## config.mk

```make
export PLATFORM = ihp-sg13g2
export DESIGN_NAME = conv_window_gen
export DESIGN_NICKNAME = d
export VERILOG_FILES = /design/src/rtl/conv_window_gen.sv
export SDC_FILE = /design/constraint.sdc
export NUM_CORES = 1
export LEC_CHECK = 0
export BUFFER_PORTS_ARGS = -buffer_cell sg13g2_buf_2
export CAP_MARGIN = 20
export CORE_MARGIN = 20
export CORE_UTILIZATION = 45
export DETAILED_ROUTE_END_ITERATION = 12
export SKIP_CTS_REPAIR_TIMING = 1
export SLEW_MARGIN = 20
export SYNTH_ARGS = -nofsm -noshare
export SYNTH_HDL_FRONTEND = slang
export SYNTH_SLANG_ARGS = --single-unit
```

## constraint.sdc

```tcl
create_clock -name clk -period 1.7 [get_ports clk]
set_input_delay 0.255 -clock clk [delete_from_list [all_inputs] [get_ports clk]]
set_output_delay 0.255 -clock clk [all_outputs]
set_load 0.1 [all_outputs]
```

## src/rtl/conv_window_gen.sv

```systemverilog
// conv_window_gen
//   Reads one image frame from a registered-output ROM in raster order and
//   emits every fully populated 3x3 neighbourhood as a window. Two line
//   buffers hold the previous two image rows. A 3x3 shift register forms the
//   window, and a valid/ready handshake carries it downstream.
//
// Ports
//   clk, rstn       clock, asynchronous active-low reset
//   start           one-cycle frame request; only sampled while idle
//   busy            frame in progress
//   done            one-cycle pulse with the handshake of the final window
//   rom_aa          ROM pixel address (raster order)
//   rom_cena        ROM read enable, active-low
//   rom_qa          ROM read data, one cycle after an enabled read
//   win_valid       window valid
//   win_ready       downstream accepts the window
//   win_data        9 taps; tap r*3+c at [(i+1)*DW-1 : i*DW], r/c = 0 top/left
//   win_row/win_col output-map coordinate of the window's top-left pixel
//
// Image dimensions are limited to 32x32 by the 5-bit coordinate ports.

`ifndef WD
`define WD 7
`endif

module conv_window_gen #(
  parameter int IMG_W = 28,
  parameter int IMG_H = 28,
  parameter int DW    = `WD+1
) (
  input  logic            clk,
  input  logic            rstn,
  input  logic            start,
  output logic            busy,
  output logic            done,
  output logic [11:0]     rom_aa,
  output logic            rom_cena,
  input  logic [DW-1:0]   rom_qa,
  output logic            win_valid,
  input  logic            win_ready,
  output logic [9*DW-1:0] win_data,
  output logic [4:0]      win_row,
  output logic [4:0]      win_col
);

  typedef enum logic [1:0] {S_IDLE, S_FETCH, S_DRAIN} state_t;

  localparam logic [11:0] LAST_AA  = 12'(IMG_W*IMG_H-1);
  localparam logic [4:0]  COL_LAST = 5'(IMG_W-1);
  localparam logic [4:0]  LAST_WR  = 5'(IMG_H-3);
  localparam logic [4:0]  LAST_WC  = 5'(IMG_W-3);

  state_t                state_q, state_d;
  logic [11:0]           aa_q, aa_d;
  logic                  pend_q, pend_d;
  logic [4:0]            col_q, col_d;
  logic [4:0]            row_q, row_d;
  logic [8:0][DW-1:0]    win_q, win_d;
  logic                  wv_q, wv_d;
  logic [4:0]            wrow_q, wrow_d;
  logic [4:0]            wcol_q, wcol_d;

  logic [DW-1:0]         lb0 [0:IMG_W-1];
  logic [DW-1:0]         lb1 [0:IMG_W-1];

  logic                  advance;
  logic                  issue;
  logic                  consume;
  logic                  handshake;
  logic                  last_win;

  // A held window freezes the whole pipeline, including ROM reads, so the
  // registered ROM output stays valid until it can be consumed.
  always_comb begin
    advance   = !wv_q || win_ready;
    issue     = (state_q == S_FETCH) && advance;
    consume   = pend_q && advance;
    handshake = wv_q && win_ready;
    last_win  = (wrow_q == LAST_WR) && (wcol_q == LAST_WC);
  end

  assign busy      = (state_q != S_IDLE);
  // All reads have been issued in DRAIN, so the last window can only appear there.
  assign done      = (state_q == S_DRAIN) && handshake && last_win;
  assign rom_cena  = !issue;
  assign rom_aa    = aa_q;
  assign win_valid = wv_q;
  assign win_data  = win_q;
  assign win_row   = wrow_q;
  assign win_col   = wcol_q;

  always_comb begin
    state_d = state_q;
    aa_d    = aa_q;
    pend_d  = pend_q;
    col_d   = col_q;
    row_d   = row_q;
    win_d   = win_q;
    wv_d    = wv_q;
    wrow_d  = wrow_q;
    wcol_d  = wcol_q;

    case (state_q)
      S_IDLE: begin
        if (start) begin
          state_d = S_FETCH;
          aa_d    = '0;
          col_d   = '0;
          row_d   = '0;
        end
      end
      S_FETCH: begin
        if (issue) begin
          if (aa_q == LAST_AA) begin
            state_d = S_DRAIN;
            aa_d    = '0;
          end else begin
            aa_d = aa_q + 12'd1;
          end
        end
      end
      S_DRAIN: begin
        if (done) state_d = S_IDLE;
      end
      default: state_d = S_IDLE;
    endcase

    // Issue and consume in the same cycle keep the pending flag set.
    if (issue)        pend_d = 1'b1;
    else if (consume) pend_d = 1'b0;

    if (handshake) wv_d = 1'b0;

    if (consume) begin
      for (int r = 0; r < 3; r++) begin
        win_d[r*3]   = win_q[r*3+1];
        win_d[r*3+1] = win_q[r*3+2];
      end
      win_d[2] = lb1[col_q];
      win_d[5] = lb0[col_q];
      win_d[8] = rom_qa;

      // Requiring col >= 2 keeps windows from straddling a row wrap.
      if (row_q >= 5'd2 && col_q >= 5'd2) begin
        wv_d   = 1'b1;
        wrow_d = row_q - 5'd2;
        wcol_d = col_q - 5'd2;
      end

      if (col_q == COL_LAST) begin
        col_d = '0;
        row_d = row_q + 5'd1;
      end else begin
        col_d = col_q + 5'd1;
      end
    end
  end

  always_ff @(posedge clk or negedge rstn) begin
    if (!rstn) begin
      state_q <= S_IDLE;
      aa_q    <= '0;
      pend_q  <= 1'b0;
      col_q   <= '0;
      row_q   <= '0;
      win_q   <= '0;
      wv_q    <= 1'b0;
      wrow_q  <= '0;
      wcol_q  <= '0;
    end else begin
      state_q <= state_d;
      aa_q    <= aa_d;
      pend_q  <= pend_d;
      col_q   <= col_d;
      row_q   <= row_d;
      win_q   <= win_d;
      wv_q    <= wv_d;
      wrow_q  <= wrow_d;
      wcol_q  <= wcol_d;
    end
  end

  // Line buffers: every entry is rewritten by rows 0 and 1 before any window
  // reads it, so stale contents from an earlier frame never reach an output.
  always_ff @(posedge clk) begin
    if (consume) begin
      lb1[col_q] <= lb0[col_q];
      lb0[col_q] <= rom_qa;
    end
  end

endmodule

```

; ---- Yosys cells after proc, flatten, opt, wreduce, memory -nomap -nowiden
; Memory sizes are Yosys's and may differ from the RTL's. A register that Yosys moved wholly into a read port is not among the register bits.
; Index checks and enable logic that the tools add are counted.
[totals]
regBits = 100
ram_bits = 448
inputBits = 12
out_inout_bits = 98
elab_cells = 80
n_memories = 2
[op_classes]
add_sub_neg = 5
n_lt_le_gt_ge = 2
n_eq_ne = 10
mux = 24
reduce_logical = 21
[memory_table]
columns = memory, depth, word_bits, rd, rd_ports_with_merged_regs, write_ports, line
row1 = lb0, 28, 8, 1, 0, 1, 63  ; logic [DW-1:0] lb0 [0:IMG_W-1];
row2 = lb1, 28, 8, 1, 1, 1, 64  ; logic [DW-1:0] lb1 [0:IMG_W-1];
[op_table]
columns = op, n
row1 = $mux 5, 8
row2 = $mux 12, 3
row3 = $pmux 12 s2, 1
row4 = $eq 5x5->1 const B, 3
row5 = $add 12x1->12 const B, 1
row6 = $eq 12x10->1 const B, 1
row7 = $add 5x1->5 const B, 2
row8 = $ge 5x2->1 const B, 2
row9 = $reduce_bool 2->1, 5
row10 = $sub 5x2->5 const B, 2
row11 = $mux 2, 4
row12 = $logic_and 1x1->1, 7
row13 = $mux 1, 7
row14 = $ne 2x2->1 const B, 3
row15 = $pmux 2 s3, 1
row16 = $reduce_and 2->1, 2
row17 = $reduce_and 4->1, 1
row18 = $logic_not 1->1, 3
row19 = $reduce_and 3->1, 1
row20 = $eq 2x1->1 const B, 1
row21 = $eq 2x2->1 const B, 1
row22 = $logic_not 2->1, 1
row23 = $ne 2x1->1 const B, 1
row24 = $logic_or 1x1->1, 1

; ---- Depth between registers and ports, before layout
; Gate-level depths: netlist of run 1.
[logic_depth]
word_depth = 5
depth_mapped = 10
ltp_nobuf = 6

; ---- Worst setup path after synthesis of run 1
; No wires, ideal clock.
[synth_path]
kind = flip-flop to flip-flop
from = reg wrow_q[4], in the netlist win_row[4]
to = reg state_q[1]
setup_ns = 0.139
arrival_ns = 2.281
t_required_ns = 1.561
path_slack_ns = -0.720
path_stages_with_launch = 5
path_buffers = 0
period_less_slack_ns = 2.420
cell_sequence = dfrbpq_1 nand4_1 nor4_1 nand2b_1 o21ai_1
[synth_between]
elab_chain_len = 5
[synth_rtl]
columns = element, line
row1 = from (decl), 60  ; logic [4:0] wrow_q, wrow_d;
row2 = from (signal assigned), 178  ; wrow_q <= wrow_d;
row3 = $eq 5x5->1, 79  ; last_win = (wrow_q == LAST_WR) && (wcol_q == LAST_WC);
row4 = $logic_and 1x1->1, 79
row5 = $logic_and 1x1->1, 84  ; assign done = (state_q == S_DRAIN) && handshake && last_win;
row6 = via done, 35  ; output logic done,
row7 = $ne 2x2->1 (no line), n/a
row8 = $reduce_and 4->1 (no line), n/a
row9 = to (signal assigned), 171  ; state_q <= state_d;
row10 = to (decl), 53  ; state_t state_q, state_d;
; The timed path passes the listed nets, and every way through them passes these cells.
; A chain may end at the register's enable or synchronous reset.

; ---- Worst setup path in the final report of run 1
[layout_path]
from = reg col_q[1]
to = mem lb1[14][0] in the netlist's numbering
[layout_between]
elab_chain_len = 1
[layout_rtl]
columns = element, line
row1 = from (decl), 56  ; logic [4:0] col_q, col_d;
row2 = from (signal assigned), 174  ; col_q <= col_d;
row3 = $mem_v2 28x8, n/a
row4 = to (decl), 64
; Parallel ways exist; a longest one is shown, timed or not.

==> impl_metrics.json, run 1 <==
{
  "status": "complete, but fails checks",
  "relSlewSlack": 0.8515,
  "nNetsFinal": 2643,
  "setup-tns-final_ps": 0,
  "grt_pass1_wl_um": 138600,
  "drtAntennaViolNets": 0,
  "whs_ps": 199.8,
  "cts_buffer_depth": 3,
  "yosysWarnings": 1,
  "die_x_um": 367.8,
  "syn_area_sq_mm": 0.04835,
  "cp.arrival_ps": 1910,
  "busiest_layer": "Metal2",
  "setup_violations": 0,
  "grt_pass1_vias": 17730,
  "cts_tree": "done",
  "fp.coreArea_sq_mm": 0.1064,
  "period_needed_ps": 1685,
  "synthToLayoutAreaGrowth_pct": 18.42,
  "period_share": 0.9909,
  "place_congestion": 0.5332,
  "hpwlAfterDp_um": 71180,
  "drive_above_1_share": 0.1648,
  "fin_total_pwr_mw": 30.34,
  "grt_use_total": 0.08912,
  "antenna_found_initial": 0,
  "gr-usage-metal3": 0.1521,
  "ctsRootBufferMaster": "buf_16",
  "io-pin-count": 110,
  "drc": 0,
  "fillCellCount": 5373,
  "grt_max_degree": 17,
  "die-area_sq_mm": 0.1353,
  "powerDensity_mw_per_mm2": 529.8,
  "use_metal2": 0.2040,
  "firstDrtPassIters": 4,
  "synthCells": 1859,
  "yosysSeqAreaShare": 0.5633,
  "wire_per_inst_um": 35.40,
  "num_vias": 15980,
  "clock_sinks": 556,
  "ys_ff_latch": 556,
  "htree_levels": 4,
  "drt_iter0_markers": 579,
  "taps": 0,
  "violations": "fanout limit",
  "cts_made_buffers": 87,
  "slew_viol_final": 0,
  "use_metal4": 0.005578,
  "initial_utilization": 0.4544,
  "end_kind": "flip-flop",
  "critical_path_required_ps": 1930,
  "dieHeight_um": 367.8,
  "wl_um": 93440,
  "yosysUniqueCellTypes": 38,
  "crit_type": "reg -> reg",
  "viasPerCell": 6.053,
  "antenna_cells": 0,
  "syn_area_per_cell_sq_um": 26.01,
  "drv_fanout": 1,
  "finalClockSkew_ps": 45.53,
  "grt-ovfl-total": 0,
  "tightest_slew_ps": 372.3,
  "fmax_ghz": 0.5936,
  "cp-start-kind": "flip-flop",
  "path_max_fanout": 8,
  "clk_latency_ps": 360,
  "hp-class": "in -> reg",
  "peakVddDrop_mv": 12.93,
  "leakage_nw": 3503,
  "portBuffers": 109,
  "rows": 86,
  "clk_pin_slew_ps": 20,
  "maxCapViolations": 0,
  "finalHoldViolCount": 0
}
==> power breakdown <==
| group | total, mW | internal [mW] | switching, mW |
|---|---|---|---|
| registers | 17.7 | 17.7 | 0.0109 |
| clock network | 12.3 | 8.28 | 4.03 |
| logic | 0.317 | 0.0475 | 0.269 |
==> path summary, 6_finish.rpt <==
path / startpoint / end / slack [ps] / cells after the start
worst max-delay path: col_q[1] / lb1[14][0] / 20 / 8
worst min-delay path: rom_qa[7] / lb0[10][7] / 200 / 2
worst max register to register: col_q[1] / lb1[14][0] / 20 / 8
worst min register to register: win_data[8] / win_data[8] / 290 / 2
max in group asynchronous: rstn / win_data[19] / 870 / 3
min in group asynchronous: rstn / rom_aa[1] / 320 / 2
==> routing by layer <==
metal / up-vias / part of all wire / wire (um)
Metal2: 7512 / 0.51 / 47480
Metal4: 6 / 0.024 / 2220
Metal3: 203 / 0.47 / 43710
Metal1: 8259 / - / -
Metal5: - / 0.00039 / 36
==> through the flow <==
step / util / worst slack (ps) / cell area (sq um) / std cells
floorplan: - / 37.58 / 51630 / 2306
global placement: 0.4944 / -120.1 / 52610 / 2538
detailed placement: 0.4944 / -167.9 / 52620 / 2539
CTS: 0.5359 / -178.2 / 57030 / 2637
global route: 0.5381 / -7.790 / 57260 / 2640
finish: 0.5381 / 15.48 / 57260 / 2640
==> cells in the mapped netlist <==
cell        n  share of area
nand2_2     5         0.0011
mux4_1     72          0.057
o21ai_1    65          0.012
or4_1       2        0.00060
xor2_1     12         0.0036
or2_1      14         0.0026
a22oi_1    32         0.0072
nand3_1    25         0.0047
nor3_1      5        0.00094
a21o_2      1        0.00030
nor2b_2     2        0.00053
nor4_2      5         0.0023
mux2_1    582           0.22
and4_1     10         0.0030
nor2_1     61         0.0092
a221oi_1    8         0.0024
nand2b_2    1        0.00030
buf_4      39          0.012
buf_16      8         0.0075
nand3b_1   10         0.0026
inv_1      20         0.0023
and3_1      5         0.0013
buf_2      31         0.0058
and2_1     12         0.0023
a21oi_2     6         0.0018
nor2_2     22         0.0050
nor4_1      6         0.0014
tiehi       1        0.00015
a21oi_1     7         0.0013
nor3_2      1        0.00034
buf_8      84          0.041
nand4_1     8         0.0018
nand2b_1   23         0.0043
dfrbpq_1  556           0.56
nand2_1    41         0.0062
nor2b_1     9         0.0017
buf_1      49         0.0074
a21o_1     19         0.0050
==> flip-flops by register name (all words and copies together) (netlist names) <==
signal,cells
lb0,224
row_q,5
win_col,5
win_row,5
col_q,5
win_valid,1
win_data,72
pend_q,1
state_q,2
rom_aa,12
lb1,224
==> cells by family after synthesis <==
kind of cell,after synthesis,share of synthesized area
AOI/OAI and AO/OA,138,0.03018
xor gates and xnor gates,12,0.003602
muxes,654,0.2751
other,1,0.0001501
buffers and inverters,231,0.07561
DFF,556,0.5633
and+or+nand+nor,267,0.05201
==> worst max-delay path: stages (launching register included) <==
cell      delay [ps]
dfrbpq_1         240
buf_2            180
nor2b_2          210
and2_1           160
a221oi_1          90
o21ai_1          260
buf_2            200
buf_4            140
mux2_1           100
==> layout by cell type (no fill, tap or decap), drive strengths merged <==
| cell type | count |
|---|---|
| inv | 21 |
| mux4 | 72 |
| nand3 | 25 |
| o21ai | 65 |
| nor2b | 11 |
| and2 | 12 |
| or2 | 14 |
| mux2 | 582 |
| a221oi | 8 |
| nor2 | 83 |
| nand3b | 10 |
| buf | 544 |
| nor3 | 6 |
| xor2 | 12 |
| nand2b | 24 |
| tiehi | 448 |
| dfrbpq | 556 |
| and3 | 5 |
| nand2 | 46 |
| nand4 | 8 |
| or4 | 2 |
| nor4 | 11 |
| a21oi | 13 |
| a21o | 20 |
| a22oi | 32 |
| and4 | 10 |
==> area by class of cell <==
class / instances / area (sq um) / area share
sequential: 556 / 27260 / 0.4760
tie: 448 / 3251 / 0.05678
inverter: 20 / 108.9 / 0.001901
clock buffer: 97 / 4400 / 0.07684
clock inverter: 1 / 10.89 / 0.0001901
timing repair buffer: 447 / 4746 / 0.08289
multi-input combinational: 1071 / 17490 / 0.3054
Note: power is estimated with default switching activity, not from simulation.
==> inputs of run 2 (changes only) <==
- CELL_PAD_IN_SITES_DETAIL_PLACEMENT: unset -> 0
- CELL_PAD_IN_SITES_GLOBAL_PLACEMENT: unset -> 1
- PLACE_DENSITY_LB_ADDON: unset -> 0.1
==> run 2 against run 1 <==
  * The run still ends with fanout limit unresolved
  * Largest cell class unchanged
  * Die area stayed put
  * Sequential share of layout area shrank 0.33 points
  * Critical path type unchanged
  * First-iteration DRC count down 1.4%
==> impl_metrics.json, run 2 (same netlist as run 1, synthesis figures left out) <==
{
  "end_kind": "flip-flop",
  "num_vias": 15940,
  "leakage_nw": 3465,
  "mostFrequentLayoutCells": "mux2_1, dfrbpq_1, tiehi",
  "drv_fanout": 2,
  "setup_violations": 0,
  "timing.rr.start": "col_q[0]",
  "hp-start": "rom_qa[1]",
  "die_x_um": 367.8,
  "initial_utilization": 0.4544,
  "rows": 86,
  "hp-class": "in -> reg",
  "slew_viol_final": 0,
  "wl_um": 95610,
  "drt_iter0_markers": 571,
  "violations": "fanout limit",
  "status": "complete, but fails checks",
  "wire_per_inst_um": 35.85,
  "place_congestion": 0.5115,
  "cp-start-kind": "flip-flop",
  "grt-ovfl-total": 0,
  "path_max_fanout": 8,
  "antenna_found_initial": 1,
  "grt_use_total": 0.09209,
  "period_needed_ps": 1653,
  "hpwlAfterDp_um": 72570,
  "cts_tree": "done",
  "finalHoldViolCount": 0,
  "cp.arrival_ps": 1860,
  "grt_pass1_wl_um": 141200,
  "io-pin-count": 110,
  "crit_path_start": "col_q[0]",
  "cts_made_buffers": 87,
  "htree_levels": 4,
  "cts_buffer_depth": 3,
  "drtAntennaViolNets": 0,
  "powerDensity_mw_per_mm2": 527.1,
  "dieHeight_um": 367.8,
  "relSlewSlack": 0.8673,
  "clock_sinks": 556,
  "seq_area_sq_mm": 0.02726,
  "clk_pin_slew_ps": 20,
  "firstDrtPassIters": 5,
  "tightest_slew_ps": 332.7,
  "final_common_cell": "mux2_1",
  "die-area_sq_mm": 0.1353,
  "grt_pass1_vias": 17530,
  "viasPerCell": 5.976,
  "grt_max_degree": 17,
  "fillCellCount": 5470,
  "multiInputGateArea_sq_mm": 0.01750,
  "design_area_sq_mm": 0.05765,
  "crit_type": "reg -> reg",
  "critical_path_required_ps": 1910,
  "maxCapViolations": 0,
  "nNetsFinal": 2669,
  "fp.coreArea_sq_mm": 0.1064,
  "drive_above_1_share": 0.1673,
  "taps": 0,
  "ctsRootBufferMaster": "buf_16",
  "synthToLayoutAreaGrowth_pct": 19.23,
  "place_area_sq_mm": 0.05294,
  "drc": 0,
  "rsz0062_at_grt": "true",
  "whs_ps": 138.6,
  "fmax_ghz": 0.6048,
  "clk_latency_ps": 340,
  "finalClockSkew_ps": 11.95,
  "portBuffers": 109,
  "period_share": 0.9726,
  "peakVddDrop_mv": 12.05
}
run 2: metrics by stage:
step / instances / total power, mW / worst slack, ps / TNS [ps] / utilization
3_3_place_gp: 2555 / 18.15 / -168.3 / -2963 / 0.4974
4_1_cts: 2654 / 30.48 / -428.8 / -15750 / 0.5389
5_1_grt: 2666 / 31.01 / -68.63 / -68.63 / 0.5417
2_1_floorplan: 2306 / 18.03 / 37.58 / 0 / -
3_5_place_dp: 2556 / 18.15 / -388.5 / -14790 / 0.4974
6_report: 2667 / 30.39 / 46.57 / 0 / 0.5418
run 2: critical path, stage by stage (launching register included):
cell and delay [ps]:
dfrbpq_2 230, buf_8 110, buf_4 160, buf_1 140, mux4_1 250, nand2b_1 150
buf_1 120, a221oi_1 280, o21ai_1 90
run 2: path summary, 6_finish.rpt:
| kind | cells past startpoint | end | slack (ps) |
|---|---|---|---|
| min | 2 | lb0[26][1] | 140 |
| max | 8 | win_data[47] | 50 |
| min reg2reg | 2 | win_row[4] | 290 |
| max reg2reg | 8 | win_data[47] | 50 |
| min in group asynchronous | 1 | win_data[36] | 170 |
| max in group asynchronous | 3 | win_data[45] | 1010 |
run 2: power breakdown:
group	switching [mW]	internal, mW	total [mW]
combinational	0.272	0.0500	0.323
clock	4.08	8.28	12.4
sequential	0.0120	17.7	17.7
total	4.36	26.0	30.4
run 2: metal layers:
layer / GRT usage / wire [um] / up-vias
Metal1: - / - / 8306
Metal2: 0.2078 / 47750 / 7472
Metal3: 0.1638 / 46640 / 157
Metal4: 0.0004649 / 1221 / 2
Metal5: 0 / 0 / -
run 2: layout make-up:
class,instances,share of cell area
Sequential cell,556,0.4727
Multi-Input combinational cell,1071,0.3036
Timing Repair Buffer,473,0.08881
Clock buffer,97,0.07632
Tie cell,448,0.05639
Inverter,20,0.001888
Clock inverter,1,0.0001888
Antenna cell,1,0.00009441
==> inputs of run 3 (changes only) <==
- CTS_CLUSTER_SIZE: unset -> 7
- REMOVE_ABC_BUFFERS: unset -> 1
==> run 3 against run 2 <==
  * The run still ends with fanout limit unresolved
  * Register-to-register slack better by 30 ps
  * Combinational power hardly changed
  * Sequential power hardly changed
  * Wire length is 0.64% lower
  * Setup slack better by 30 ps
  * Clock-buffer cell count stayed put
  * Critical path depth stayed put
==> impl_metrics.json, run 3 (same netlist as run 1, synthesis figures left out) <==
{
  "violations": "fanout limit",
  "cts_tree": "done",
  "antenna_cells": 0,
  "nNetsFinal": 2651,
  "cp.arrival_ps": 1840,
  "critical_path_required_ps": 1920,
  "cp-start-kind": "flip-flop",
  "crit_type": "reg -> reg",
  "wl_um": 95000,
  "peakVddDrop_mv": 14.51,
  "grt_pass1_vias": 17350,
  "period_needed_ps": 1624,
  "grt_max_degree": 17,
  "setup-tns-final_ps": 0,
  "period_share": 0.9551,
  "whs_ps": 170.5,
  "busiest_layer": "Metal2",
  "fp.coreArea_sq_mm": 0.1064,
  "design_area_sq_mm": 0.05701,
  "relSlewSlack": 0.8514,
  "hpwlAfterDp_um": 71970,
  "maxCapViolations": 0,
  "switching_share": 0.1439,
  "drc": 0,
  "p_int_mw": 26.03,
  "gr-usage-metal3": 0.1610,
  "finalClockSkew_ps": 9.924,
  "status": "complete, but fails checks",
  "path_max_fanout": 8,
  "use_metal2": 0.2047,
  "fin_total_pwr_mw": 30.41,
  "antenna_found_initial": 1,
  "pwr-share-seq": 0.582,
  "drv_fanout": 1,
  "grt-ovfl-total": 0,
  "cts_buffer_depth": 3,
  "portBuffers": 109,
  "worstReg2RegEnd": "lb1[3][4]",
  "place_congestion": 0.5226,
  "cts_made_buffers": 97,
  "final_common_cell": "mux2_1",
  "dp.cells": 2530,
  "finalNonFillerCells": 2638,
  "clockPowerShare": 0.407,
  "slew_viol_final": 0,
  "grt_use_total": 0.09068,
  "tightest_slew_ps": 372.5,
  "taps": 0,
  "synthToLayoutAreaGrowth_pct": 17.91,
  "drt_iter0_markers": 576,
  "ctsRootBufferMaster": "buf_16",
  "rrSetupSlack_ps": 80,
  "num_vias": 15790,
  "mostFrequentLayoutCells": "mux2_1, dfrbpq_1, tiehi",
  "die_x_um": 367.8,
  "die-area_sq_mm": 0.1353,
  "finalHoldViolCount": 0,
  "grt_pass1_wl_um": 138600,
  "pwr-share-comb": 0.011,
  "clk_pin_slew_ps": 20,
  "end_kind": "flip-flop",
  "leakage_nw": 3491,
  "viasPerCell": 5.984,
  "setup_violations": 0,
  "use_metal4": 0.0007438,
  "htree_levels": 4,
  "fillCellCount": 5520,
  "rows": 86,
  "wire_per_inst_um": 36.01,
  "clk_latency_ps": 340,
  "io-pin-count": 110,
  "initial_utilization": 0.4544,
  "hp-class": "in -> async",
  "dieHeight_um": 367.8,
  "clock_sinks": 556,
  "drtAntennaViolNets": 0,
  "switchingPower_mw": 4.377,
  "powerDensity_mw_per_mm2": 533.4,
  "drive_above_1_share": 0.1558,
  "place_area_sq_mm": 0.05235,
  "reg2reg_depth": 8,
  "firstDrtPassIters": 5,
  "fmax_ghz": 0.6159,
  "timing.rr.start": "col_q[1]"
}
-- run 3: cell types whose count changed in the layout (fill, tap and decap cells not counted), moves of 2 or more --
cell      before  now
nor2_1        56   58
buf_2        177  194
nor2_2        27   25
dfrbpq_2      10    2
buf_4         45   20
buf_1        190  185
dfrbpq_1     546  554
buf_8         59   44
-- run 3: worst max-delay path by stage --
stage	start	to	slack, ps	cells after the start
6_report	col_q[1]	lb1[3][4]	80	8
5_1_grt	col_q[1]	lb1[13][0]	-10	8
4_1_cts	col_q[1]	lb1[11][0]	-140	8
3_5_place_dp	col_q[1]	lb1[1][0]	-150	8
3_3_place_gp	col_q[1]	lb1[7][0]	-110	8
2_1_floorplan	col_q[0]	lb1[1][0]	-3720	3
-- run 3: routing by layer --
layer / vias to the layer above / wire length (um)
Metal5: - / 23
Metal4: 2 / 1098
Metal3: 146 / 46340
Metal2: 7367 / 47540
Metal1: 8272 / -
-- run 3: cell type report --
cell class | instances | area [sq um] | share of cell area
Clock inverter | 1 | 10.89 | 0.0001909
Clock buffer | 97 | 4400 | 0.07718
Sequential cell | 556 | 27240 | 0.4778
Multi-Input combinational cell | 1071 | 17480 | 0.3066
Inverter | 20 | 108.9 | 0.001909
Tie cell | 448 | 3251 | 0.05703
Timing Repair Buffer | 445 | 4521 | 0.07931
-- run 3: power groups by stage --
stage | clock [mW] | combinational [mW] | sequential, mW
after detailed placement | 0 | 0.312 | 17.8
after global routing | 13.0 | 0.371 | 17.7
after CTS | 12.5 | 0.313 | 17.7
after floorplan | 0 | 0.117 | 17.9
after global placement | 0 | 0.308 | 17.8
final | 12.4 | 0.324 | 17.7
-- run 3: metrics by stage --
| stage | setup WS, ps | util |
|---|---|---|
| after global routing | -10.09 | 0.5357 |
| after detailed placement | -145.2 | 0.4919 |
| final | 76.39 | 0.5357 |
| after global placement | -112.1 | 0.4917 |
| after floorplan | -3719 | - |
| after CTS | -143.1 | 0.5333 |
-- run 3: worst max-delay path, stage by stage, from the launching register on --
cell and delay [ps]:
dfrbpq_2 250, buf_1 220, and2_1 160, nand2_1 70, buf_1 140, nor2_1 130, buf_1 160, buf_1 180
mux2_1 190
